File: src/rtl/divergence_resume_unit.sv
// Reader side of the divergence queue: drains the pipeline at a path end, pops the
// saved context and restores it via valid/ready. Optional macro: DIVERGENCE_SKIP_EMPTY_MASK_EN.
module divergence_resume_unit #(
  parameter int unsigned ADDR_WIDTH  = 64,
  parameter int unsigned MASK_WIDTH  = 8,
  parameter int unsigned REGS_WIDTH  = 512,
  parameter int unsigned COUNT_WIDTH = 16
) (
  input  logic                   clk,
  input  logic                   reset,
  input  logic                   start,
  input  logic                   path_done,
  input  logic                   pipeline_idle,
  input  logic                   q_empty,
  input  logic [REGS_WIDTH-1:0]  q_regs,
  input  logic [ADDR_WIDTH-1:0]  q_pc,
  input  logic [MASK_WIDTH-1:0]  q_mask,
  output logic                   q_pop,
  output logic                   stall_fetch,
  output logic                   restore_valid,
  input  logic                   restore_ready,
  output logic [REGS_WIDTH-1:0]  restore_regs,
  output logic [ADDR_WIDTH-1:0]  restore_pc,
  output logic [MASK_WIDTH-1:0]  restore_mask,
  output logic                   all_done,
  output logic [COUNT_WIDTH-1:0] resume_count,
  output logic                   err_sticky
);

  typedef enum logic [2:0] {
    S_IDLE, S_RUN, S_DRAIN, S_LOAD, S_RESTORE, S_DONE
  } state_t;

  state_t                 state_q, state_d;
  logic [REGS_WIDTH-1:0]  regs_q;
  logic [ADDR_WIDTH-1:0]  pc_q;
  logic [MASK_WIDTH-1:0]  mask_q;
  logic [COUNT_WIDTH-1:0] count_q, count_d;
  logic                   err_q, err_d;
  logic                   latch_head;
  logic                   accept;

  always_comb begin
    state_d    = state_q;
    latch_head = 1'b0;
    accept     = 1'b0;
    case (state_q)
      S_IDLE:  if (start) state_d = S_RUN;
      S_RUN:   if (path_done) state_d = S_DRAIN;
      S_DRAIN: begin
        if (pipeline_idle) begin
          if (q_empty) begin
            state_d = S_DONE;
          end else begin
            latch_head = 1'b1;
            state_d    = S_LOAD;
          end
        end
      end
      S_LOAD: begin
`ifdef DIVERGENCE_SKIP_EMPTY_MASK_EN
        // Zero-lane contexts are popped and dropped; DRAIN re-checks the queue.
        state_d = (mask_q == '0) ? S_DRAIN : S_RESTORE;
`else
        state_d = S_RESTORE;
`endif
      end
      S_RESTORE: begin
        if (restore_ready) begin
          accept  = 1'b1;
          state_d = S_RUN;
        end
      end
      S_DONE:  if (start) state_d = S_RUN;
      default: state_d = S_IDLE;
    endcase
  end

  always_comb begin
    err_d = err_q;
    if (path_done && state_q != S_RUN) err_d = 1'b1;
    if (start && state_q != S_IDLE && state_q != S_DONE) err_d = 1'b1;
    count_d = count_q;
    if (accept && count_q != '1) count_d = count_q + 1'b1;
  end

  always_ff @(posedge clk) begin
    if (reset) begin
      state_q <= S_IDLE;
      regs_q  <= '0;
      pc_q    <= '0;
      mask_q  <= '0;
      count_q <= '0;
      err_q   <= 1'b0;
    end else begin
      state_q <= state_d;
      count_q <= count_d;
      err_q   <= err_d;
      if (latch_head) begin
        regs_q <= q_regs;
        pc_q   <= q_pc;
        mask_q <= q_mask;
      end
    end
  end

  assign q_pop         = (state_q == S_LOAD) && !q_empty;
  assign stall_fetch   = (state_q != S_RUN);
  assign restore_valid = (state_q == S_RESTORE);
  assign all_done      = (state_q == S_DONE);
  assign restore_regs  = regs_q;
  assign restore_pc    = pc_q;
  assign restore_mask  = mask_q;
  assign resume_count  = count_q;
  assign err_sticky    = err_q;

endmodule

File: config.mk
export PLATFORM = ihp-sg13g2
export DESIGN_NAME = divergence_resume_unit
export DESIGN_NICKNAME = d
export VERILOG_FILES = /design/src/rtl/divergence_resume_unit.sv
export SDC_FILE = /design/constraint.sdc
export NUM_CORES = 1
export LEC_CHECK = 0
export BUFFER_PORTS_ARGS = -buffer_cell sg13g2_buf_2
export CAP_MARGIN = 20
export CORE_ASPECT_RATIO = 0.5
export CORE_MARGIN = 24
export CORE_UTILIZATION = 30
export CTS_CLUSTER_DIAMETER = 60
export DETAILED_ROUTE_END_ITERATION = 8
export GPL_TIMING_DRIVEN = 0
export PLACE_DENSITY = 0.63
export SYNTH_ARGS = -nofsm -noshare
export SYNTH_HDL_FRONTEND = slang
export SYNTH_SLANG_ARGS = --single-unit
File: constraint.sdc
create_clock -name clk -period 2.6 [get_ports clk]
set_input_delay 0 -clock clk [delete_from_list [all_inputs] [get_ports clk]]
set_output_delay 0 -clock clk [all_outputs]
set_load 0.02 [all_outputs]
# --- After elaboration in Yosys (flattened, before gate mapping) ---
# Index checks and enable logic that the tools add are counted.
# W data, S select, Z words.
totals:
  ff_bits: 604
  latch_bits: 0
  ram_bits: 0
  rom_bits: 0
  wordCells: 43
  mem_count: 0
op_classes:
  n_addsub: 1
  n_mul: 0
  n_div: 0
  n_lt_le_gt_ge: 0
  n_eq_ne: 12
  n_shift: 0
  mux: 13
  n_bitwise: 0
  n_reduce_logical: 11
op_table:
  columns: ["cell", "n"]
  rows:
  - ["$add A16 B1 Y16 const B", 1]
  - ["$ne A16 B16 Y1 const B", 1]
  - ["$mux W3", 5]
  - ["$pmux W3 S5", 1]
  - ["$mux W1", 7]
  - ["$eq A3 B2 Y1 const B", 2]
  - ["$eq A3 B3 Y1 const B", 2]
  - ["$logic_and A1 B1 Y1", 5]
  - ["$ne A2 B1 Y1 const B", 2]
  - ["$ne A2 B2 Y1 const B", 2]
  - ["$reduce_and A4 Y1", 1]
  - ["$eq A3 B1 Y1 const B", 1]
  - ["$logic_not A3 Y1", 1]
  - ["$ne A3 B1 Y1 const B", 1]
  - ["$ne A3 B3 Y1 const B", 1]
  - ["$reduce_bool A3 Y1", 1]
  - ["$reduce_bool A2 Y1", 1]
  - ["$reduce_or A2 Y1", 1]
  - ["$logic_not A1 Y1", 1]

# --- Longest topological paths before layout ---
# Gate-level depths: netlist of the first run.
depth:
  depth_word: 4
  depth_mapped: 7
  mapped_depth_nobuf: 4

# --- Worst setup path before layout of the first run ---
# OpenSTA, ideal clock, no wires.
synth_timing:
  path_kind: "reg-to-reg"
  from: "reg count_q[5], in the netlist resume_count[5]"
  to: "reg count_q[11], in the netlist resume_count[11]"
  setup_time_ns: 0.118
  arrival_time_ns: 1.098
  required_ns: 2.482
  slack_ns: 1.385
  stages_incl_launch_ff: 8
  n_path_buf: 3
  synth_period_minus_slack_ns: 1.215
  path_cell_list: "dfrbpq_1 > buf_16 > nand4_1 > buf_4 > nor4_2 > buf_8 > nand4_1 > mux2_1"
synth_via:
  elab_chain_len: 2
  word_cells_on_any_way: 3
  classes_between: "1 x add/sub; 1 x eq/ne; 1 x reduce/logical"
synth_rtl:
  columns: ["element", "line_no", "rtl"]
  rows:
  - ["start, declared", "38", "logic [COUNT_WIDTH-1:0] count_q, count_d;"]
  - ["start signal, assigned", "97", "count_q <= count_d;"]
  - ["branches (longest 2 deep; another with $add A16 B1 Y16)", null, null]
# Parallel ways; which one is timed is not known.
# A chain may end at the register's enable or synchronous reset.

# --- Worst setup path after layout of the first run ---
layout_timing:
  from: "reg state_q[2]"
  to: "reg regs_q[185], in the netlist restore_regs[185]"
layout_via:
  elab_chain_len: 2
layout_rtl:
  columns: ["element", "line_no", "rtl"]
  rows:
  - ["start, declared", "34", "state_t state_q, state_d;"]
  - ["start signal, assigned", "96", "state_q <= state_d;"]
  - ["$eq A3 B2 Y1", "47", "case (state_q)"]
  - ["$mux W1", "47", null]
  - ["end signal, assigned", "100", "regs_q <= q_regs;"]
  - ["end, declared", "35", "logic [REGS_WIDTH-1:0] regs_q;"]
# No other way between the ends.

==> impl_metrics.ini, run 1 <==
[clocking]
clock_tree.root_cell = buf_16
cts_tree = done
numClockSinks = 604
numCtsBuffers = 96
clk_pin_slew_ns = 0.03
cts-htree-levels = 4
clock_latency_ns = 0.34
post_cts.repair.setup_buffers = 0
clk_path_buf_depth = 3

[worst_setup_path]
slowest_delay_ns = 0.31
cp.required_ns = 2.76
arrival_ns = 2.15
end_kind = register
worstSetupPathType = register to register
crit_chain = nand2b_1 > or3_1 > buf_8 > buf_4 > buf_1 > buf_4 > buf_1 > nand2_1 > a21oi_1
cp-start-kind = register
worstPathMaxFanout = 8
cpMaxStageDelayCell = buf_1

[floorplanning]
core-area_um2 = 155000
die_w_um = 610
rows = 73
initial_core_util_pct = 30.6
die_area_um2 = 201000
die_h_um = 329
num_io_pins = 1196
tapcell.inserted = 0

[sta]
fmax_ghz = 0.503
rsz0062_at_grt = no
relSlewSlack_pct = 84.1
setup_viol_count_final = 0
slew_violations = 0
worst_slew_pin_slew_ns = 0.398
setup_tns_ns = 0
fin_skew_ns = 0.00966
post-route-period-util_pct = 76.5
drv_fanout = 1
hold_violations = 0
fin_crit_ns = 1.99

[power]
peakVddDrop_uv = 16500
p_int_mw = 19.1
pwr-share-seq_pct = 55.6
power_frac_comb_pct = 7.2
clkPwrFrac_pct = 37.2
power.density_nw_per_um2 = 294
swShare_pct = 16.8
p_sw_mw = 3.87
cellLeakagePower_nw = 5420

[route]
drt_iter0_markers = 2796
final_antenna_net_count = 0
avgRoutedWirePerCell_um = 43.0
drt_wl_total_mm = 232
drc = 0
vias_per_cell = 5.65
vias = 30475
first_pass_iters = 5

[grt]
grt_pass1_wl_mm = 303
grt_pass1_vias = 29953
grt_overflow = 0
grtUsageTotal_pct = 14.3
grt_start_max_net_pins = 17
antenna_found_initial = 1

[outcome]
violations = fanout limit
run_status = finished with violations

[cells_and_area]
ff_latch_area_um2 = 29600
nNetsFinal = 5975
layout_commonest_cell = buf_2
finalInstanceArea_um2 = 78200
area_growth_pct = 65.1
fill_cells = 8683
multiInputGateArea_um2 = 14900
mostFrequentLayoutCells = buf_2 (1227), nand2_1 (1172), dfrbpq_1 (604), tiehi (604), a21oi_1 (601)
drive_above_1_share_pct = 27.1

[place]
gp_congestion = 0.619
dpl-instance-area_um2 = 64000
port_buffers = 1194
dpl.hpwl_mm = 194

[yosys]
netlist_area_um2 = 47400
syn_area_per_cell_um2 = 17.6
yosysUniqueCellTypes = 33
syn_inst = 2699
synth_warnings = 1
yosysSeqAreaShare_pct = 62.4
ys_seq_elements = 604

[flow_run]
cap_violations = 0

[hold_path]
hold_path.class = primary input to register
layer usage:
metal	up-vias	wire length (um)	track usage [%]
Metal1	14046	-	-
Metal2	14527	117000	35.2
Metal3	1818	89300	20.6
Metal4	84	22000	2.25
Metal5	-	3910	0.801
cell usage after synthesis, drive strengths merged:
cell / count / share of area [%]
a21o: 1 / 0.027
a21oi: 601 / 12
a221oi: 2 / 0.061
a22oi: 2 / 0.046
and2: 3 / 0.057
and3: 3 / 0.080
and4: 6 / 0.18
buf: 223 / 5.9
dfrbpq: 604 / 62
inv: 8 / 0.092
mux2: 3 / 0.11
nand2: 1172 / 18
nand2b: 6 / 0.13
nand3: 3 / 0.057
nand3b: 2 / 0.054
nand4: 10 / 0.23
nor2: 10 / 0.15
nor2b: 8 / 0.15
nor3: 10 / 0.22
nor4: 2 / 0.069
o21ai: 12 / 0.23
or3: 5 / 0.14
or4: 2 / 0.065
tiehi: 1 / 0.015
final cells by class:
type	count	share of cell area, %
diodes	1	0.00696
repair buffers	1984	28.0
clock buffers	98	5.68
multi-input cells	1863	19.1
clock inverters	8	0.0881
plain buffers	223	3.60
tie cells	604	5.60
inverters	8	0.0557
flip-flops and latches	604	37.8
registers in the layout, summed over array words and instances (netlist names):
signal and flops:
restore_regs 512, restore_pc 64, resume_count 16, restore_mask 8, state_q 3, err_sticky 1
critical path, delay by kind of cell (launching register included):
family	cells	cell delay [ns]
buf+inv	5	0.93
simple gates	3	0.41
flops	1	0.22
compound gates	1	0.24
path summary, 6_finish.rpt:
kind                            startpoint  slack, ns                 to  depth (start not counted)
worst max-delay path            state_q[2]       0.61  restore_regs[185]                          9
worst min-delay path                 reset       0.07   restore_regs[48]                          4
worst max register to register  state_q[2]       0.61  restore_regs[185]                          9
worst min register to register  err_sticky       0.29         err_sticky                          2
kinds of logic (layout without fill, tap and decap cells):
logic type	count (synthesis)	count (layout)	share of synthesized area [%]
flops	604	604	62.4
simple gates	1242	1242	19.5
buf+inv	231	2321	6.03
compound gates	618	618	11.9
other cells	1	605	0.0153
mux	3	3	0.115
through the flow:
| stage | util, % | setup slack, ns | std cells | total power [mW] | hold WS, ns |
|---|---|---|---|---|---|
| final | 50.4 | 0.611 | 5393 | 23.0 | 0.0730 |
| after global routing | 50.4 | 0.432 | 5393 | 23.4 | 0.0612 |
| after CTS | 50.4 | 0.556 | 5392 | 22.9 | 0.0364 |
| after detailed placement | 41.3 | 0.589 | 4694 | 13.9 | 0.173 |
| after global placement | 40.4 | 1.16 | 4496 | 13.8 | 0.171 |
| after floorplan | - | 1.38 | 3302 | 13.2 | 0.106 |
timing repair:
action                                 CTS  global route
resized for setup                        0             0
hold buffers                           592             0
endpoints found under the hold margin  590             0
power by group through the flow:
stage | clock network (mW) | registers [mW] | logic [mW]
5_1_grt | 8.91 | 12.8 | 1.75
4_1_cts | 8.55 | 12.8 | 1.61
2_1_floorplan | 0 | 12.9 | 0.323
6_report | 8.55 | 12.8 | 1.65
3_3_place_gp | 0 | 12.9 | 0.928
3_5_place_dp | 0 | 12.9 | 0.983
No activity file was read; power rests on OpenSTA's default activity.
==> inputs of run 2 (changes only) <==
--- a/config.mk
+++ b/config.mk
@@ -13,7 +13,7 @@
 export CTS_CLUSTER_DIAMETER = 60
 export DETAILED_ROUTE_END_ITERATION = 8
 export GPL_TIMING_DRIVEN = 0
-export PLACE_DENSITY = 0.63
+export PLACE_DENSITY = 0.65
 export SYNTH_ARGS = -nofsm -noshare
 export SYNTH_HDL_FRONTEND = slang
 export SYNTH_SLANG_ARGS = --single-unit
==> constraint.sdc (replaced) <==
create_clock -name clk -period 1.7 [get_ports clk]
set_input_delay 0 -clock clk [delete_from_list [all_inputs] [get_ports clk]]
set_output_delay 0 -clock clk [all_outputs]
set_load 0.02 [all_outputs]
==> impl_metrics.ini, run 2 (synthesis results as in run 1) <==
[outcome]
run_status = finished with violations
violations = fanout limit

[power]
pwr-share-seq_pct = 55.3
peakVddDrop_uv = 26200
clkPwrFrac_pct = 37.5
power_frac_comb_pct = 7.2
cellLeakagePower_nw = 5410
power.density_nw_per_um2 = 450
p_sw_mw = 5.99
swShare_pct = 16.9
p_int_mw = 29.3
power_mw = 35.3

[grt]
grt_start_max_net_pins = 17
grt_pass1_wl_mm = 305
grtUsageTotal_pct = 14.4
antenna_found_initial = 5
grt_overflow = 0
grt_pass1_vias = 29977

[worst_setup_path]
end_kind = register
cp.required_ns = 1.92
arrival_ns = 1.85
worstPathMaxFanout = 8
cp-start-kind = register
worstSetupPathType = register to register

[place]
dpl.hpwl_mm = 195
port_buffers = 1194
dpl-instance-area_um2 = 64000
gp_congestion = 0.648

[cells_and_area]
postLayoutCoreUtil_pct = 50.6
mostFrequentLayoutCells = buf_2 (1257), nand2_1 (1146), dfrbpq_1 (604), tiehi (604), a21oi_1 (601)
area_growth_pct = 65.6
layout_commonest_cell = buf_2
finalInstanceArea_um2 = 78500
nNetsFinal = 5975
drive_above_1_share_pct = 28.2
n_antenna_cell = 0
multiInputGateArea_um2 = 15000
fill_cells = 8664
ff_latch_area_um2 = 29600
largest_reg_flops = 512

[sta]
rsz0062_at_grt = yes
worst_slew_pin_slew_ns = 0.358
slew_violations = 0
fin_skew_ns = 0.00710
drv_fanout = 1
hold_violations = 0
relSlewSlack_pct = 85.7
setup_viol_count_final = 0
fmax_ghz = 0.612
post-route-period-util_pct = 96.1
fin_crit_ns = 1.63

[clocking]
clk_pin_slew_ns = 0.03
clock_latency_ns = 0.33
clk_path_buf_depth = 3
clock_tree.root_cell = buf_16
cts-htree-levels = 4
cts_tree = done
numClockSinks = 604
numCtsBuffers = 97

[route]
drc = 0
vias = 31025
drt_iter0_markers = 2804
final_antenna_net_count = 0
avgRoutedWirePerCell_um = 43.5
drt_wl_total_mm = 235
vias_per_cell = 5.75
first_pass_iters = 5

[floorplanning]
num_io_pins = 1196
die_h_um = 329
initial_core_util_pct = 30.6
rows = 73
tapcell.inserted = 0
die_w_um = 610
die_area_um2 = 201000
core-area_um2 = 155000

[flow_run]
cap_violations = 0

[hold_path]
hold_path.class = primary input to register
[run 2: power by group through the flow]
stage / combinational (mW) / sequential [mW] / clock, mW
6_report: 2.55 / 19.5 / 13.3
5_1_grt: 2.68 / 19.5 / 13.8
4_1_cts: 2.46 / 19.5 / 13.2
3_5_place_dp: 1.50 / 19.7 / 0
3_3_place_gp: 1.41 / 19.7 / 0
2_1_floorplan: 0.493 / 19.7 / 0
[run 2: what timing repair did]
item | 4_1_cts | 5_1_grt
pin swaps | 0 | 0
setup endpoints to repair | 170 | 162
hold buffers | 592 | 0
setup buffers | 0 | 0
resized for setup | 22 | 44
endpoints found under the hold margin | 590 | 0
[run 2: worst max-delay path, stage by stage (launching register included)]
cell and delay (ns):
dfrbpq_1 0.22, buf_16 0.09, buf_1 0.15, inv_1 0.08, a21oi_1 0.08, nor2_1 0.05
dlygate4sd3_1 0.38, nor3_1 0.08, dlygate4sd3_1 0.39
[run 2: worst paths after layout]
path	slack (ns)	depth (start not counted)	startpoint	end
max reg2reg	0.07	8	state_q[2]	state_q[0]
max	0.07	8	state_q[2]	state_q[0]
min reg2reg	0.29	2	restore_regs[67]	restore_regs[67]
min	0.07	4	reset	restore_regs[157]
[run 2: through the flow]
step	cells	hold slack, ns	TNS, ns	worst slack (ns)
finish	5395	0.0684	0	0.0657
global route	5395	0.0591	-0.0180	-0.00679
CTS	5396	0.0434	0	0.00200
detailed placement	4694	0.172	-20.66	-0.365
global placement	4496	0.171	0	0.354
floorplan	3302	0.106	0	0.485
[run 2: area by class of cell]
| class | instances | area share [%] |
|---|---|---|
| inverters | 8 | 0.0555 |
| tie cells | 604 | 5.59 |
| repair buffers | 1983 | 28.1 |
| plain buffers | 223 | 3.58 |
| clock buffers | 101 | 5.76 |
| flip-flops and latches | 604 | 37.7 |
| clock inverters | 9 | 0.0902 |
| multi-input cells | 1863 | 19.2 |
[run 2: layer usage]
layer	wire length, um	up-vias	part of all wire (%)	track usage, %
Metal4	22300	131	9.5	2.26
Metal1	-	14057	-	-
Metal5	3660	-	1.6	0.652
Metal2	117000	14798	50	35.4
Metal3	91300	2039	39	21.0
==> inputs of run 3 (changes only) <==
--- a/config.mk
+++ b/config.mk
@@ -14,6 +14,7 @@
 export DETAILED_ROUTE_END_ITERATION = 8
 export GPL_TIMING_DRIVEN = 0
 export PLACE_DENSITY = 0.65
+export SETUP_SLACK_MARGIN = 0.2
 export SYNTH_ARGS = -nofsm -noshare
 export SYNTH_HDL_FRONTEND = slang
 export SYNTH_SLANG_ARGS = --single-unit
==> impl_metrics.ini, run 3 (synthesis results as in run 1) <==
[grt]
grt_pass1_vias = 30082
grtUsageTotal_pct = 14.4
top_usage_layer = Metal2
grt_start_max_net_pins = 17
metal4_usage_pct = 2.36
globalRoutemetal3Util_pct = 21.1
antenna_found_initial = 2
use_metal2_pct = 35.3
grt_overflow = 0
grt_pass1_wl_mm = 305

[worst_setup_path]
crit_path_start = state_q[2]
r2r-start = state_q[2]
r2r_end = restore_regs[496]
cp-start-kind = register
worstPathMaxFanout = 8
cpMaxStageDelayCell = nand2_1
crit_chain = nand2b_2 > nor3_2 > buf_8 > buf_2 > buf_1 > nand2_1 > a21oi_1
r2r_slack_ns = 0.24
end_kind = register
reg2reg_depth = 7
cp.required_ns = 1.91
worstSetupPathType = register to register
arrival_ns = 1.67
slowest_delay_ns = 0.31

[route]
drt_iter0_markers = 2856
vias_per_cell = 5.73
final_antenna_net_count = 0
vias = 30897
first_pass_iters = 5
avgRoutedWirePerCell_um = 43.6
drc = 0
drt_wl_total_mm = 235

[sta]
setup_viol_count_final = 0
hold_violations = 0
relSlewSlack_pct = 85.8
fmax_ghz = 0.685
slew_violations = 0
fin_skew_ns = 0.00804
worst_slew_pin_slew_ns = 0.356
fin_crit_ns = 1.46
fin_ws_ns = 0.240
drv_fanout = 1
rsz0062_at_grt = yes
post-route-period-util_pct = 85.9

[clocking]
clock_latency_ns = 0.34
cts_tree = done
numCtsBuffers = 97
clk_pin_slew_ns = 0.03
cts-htree-levels = 4
clock_tree.root_cell = buf_16
clk_path_buf_depth = 3
numClockSinks = 604

[outcome]
run_status = finished with violations
violations = fanout limit

[place]
dpl.hpwl_mm = 195
dp_slack_ns = -0.365
port_buffers = 1194
gp_congestion = 0.648

[hold_path]
hp-start = reset
hold_depth = 4
hold_path.class = primary input to register
worstHoldEndpoint = restore_regs[157]

[floorplanning]
rows = 73
tapcell.inserted = 0
core-area_um2 = 155000
die_area_um2 = 201000
initial_core_util_pct = 30.6
num_io_pins = 1196
die_w_um = 610
die_h_um = 329

[cells_and_area]
largest_reg_flops = 512
fill_cells = 8598
area_growth_pct = 66.4
nNetsFinal = 5975
postLayoutCoreUtil_pct = 50.8
drive_above_1_share_pct = 29.7
layout_commonest_cell = buf_2
n_antenna_cell = 0
mostFrequentLayoutCells = buf_2 (1285), nand2_1 (1132), tiehi (604)

[flow_run]
cap_violations = 0

[power]
power.density_nw_per_um2 = 449
cellLeakagePower_nw = 5400
peakVddDrop_uv = 26200
-- run 3: cell count changes in the layout (fill, tap and decap cells not counted), sizes merged --
cell         previous run  this run
dlygate4sd3           591       590
buf                  1716      1717
-- run 3: what timing repair did --
item,in CTS,in global routing
endpoints found under the setup margin,430,378
setup buffers,1,0
resized for setup,93,85
hold buffers,590,0
endpoints found under the hold margin,590,0
pin swaps,2,2
-- run 3: final cells by class --
class                   instances  area [um^2]  share of cell area, %
multi-input cells            1863        15100                   19.2
tie cells                     604         4380                   5.56
repair buffers               1983        22300                   28.3
clock buffers                 101         4520                   5.73
flip-flops and latches        604        29600                   37.5
inverters                       8         43.5                 0.0552
plain buffers                 223         2830                   3.59
clock inverters                 9         70.8                 0.0897
-- run 3: critical path, delay by kind of cell (launching register included) --
| family | cells | cell delay (ns) |
|---|---|---|
| simple gates | 3 | 0.55 |
| compound gates | 1 | 0.12 |
| buf+inv | 3 | 0.46 |
| flops | 1 | 0.20 |
-- run 3: where the power goes --
group / internal (mW) / switching, mW / total (mW)
clock network: 8.54 / 4.73 / 13.3
logic: 1.36 / 1.20 / 2.56
registers: 19.5 / 0.0738 / 19.5
-- run 3: per-layer routing --
| layer | vias up | routed length, um |
|---|---|---|
| Metal5 | - | 3040 |
| Metal1 | 14052 | - |
| Metal3 | 1989 | 91800 |
| Metal2 | 14764 | 117000 |
| Metal4 | 92 | 23000 |
-- run 3: worst max path at each step --
stage / endpoint / slack (ns) / depth (start not counted)
floorplan: resume_count[11] / 0.48 / 7
global placement: restore_regs[255] / 0.35 / 7
detailed placement: restore_regs[108] / -0.37 / 9
CTS: restore_regs[468] / 0.20 / 9
global route: restore_regs[491] / 0.16 / 7
finish: restore_regs[496] / 0.24 / 7
-- run 3: through the flow --
step	hold WS, ns	cells	TNS [ns]	area [um^2]	total power [mW]
floorplan	0.106	3302	0	51800	20.2
global placement	0.171	4496	0	62600	21.1
detailed placement	0.172	4694	-20.66	64000	21.2
CTS	0.0434	5395	0	78600	35.2
global route	0.0631	5395	0	78800	36.0
finish	0.0778	5395	0	78800	35.4
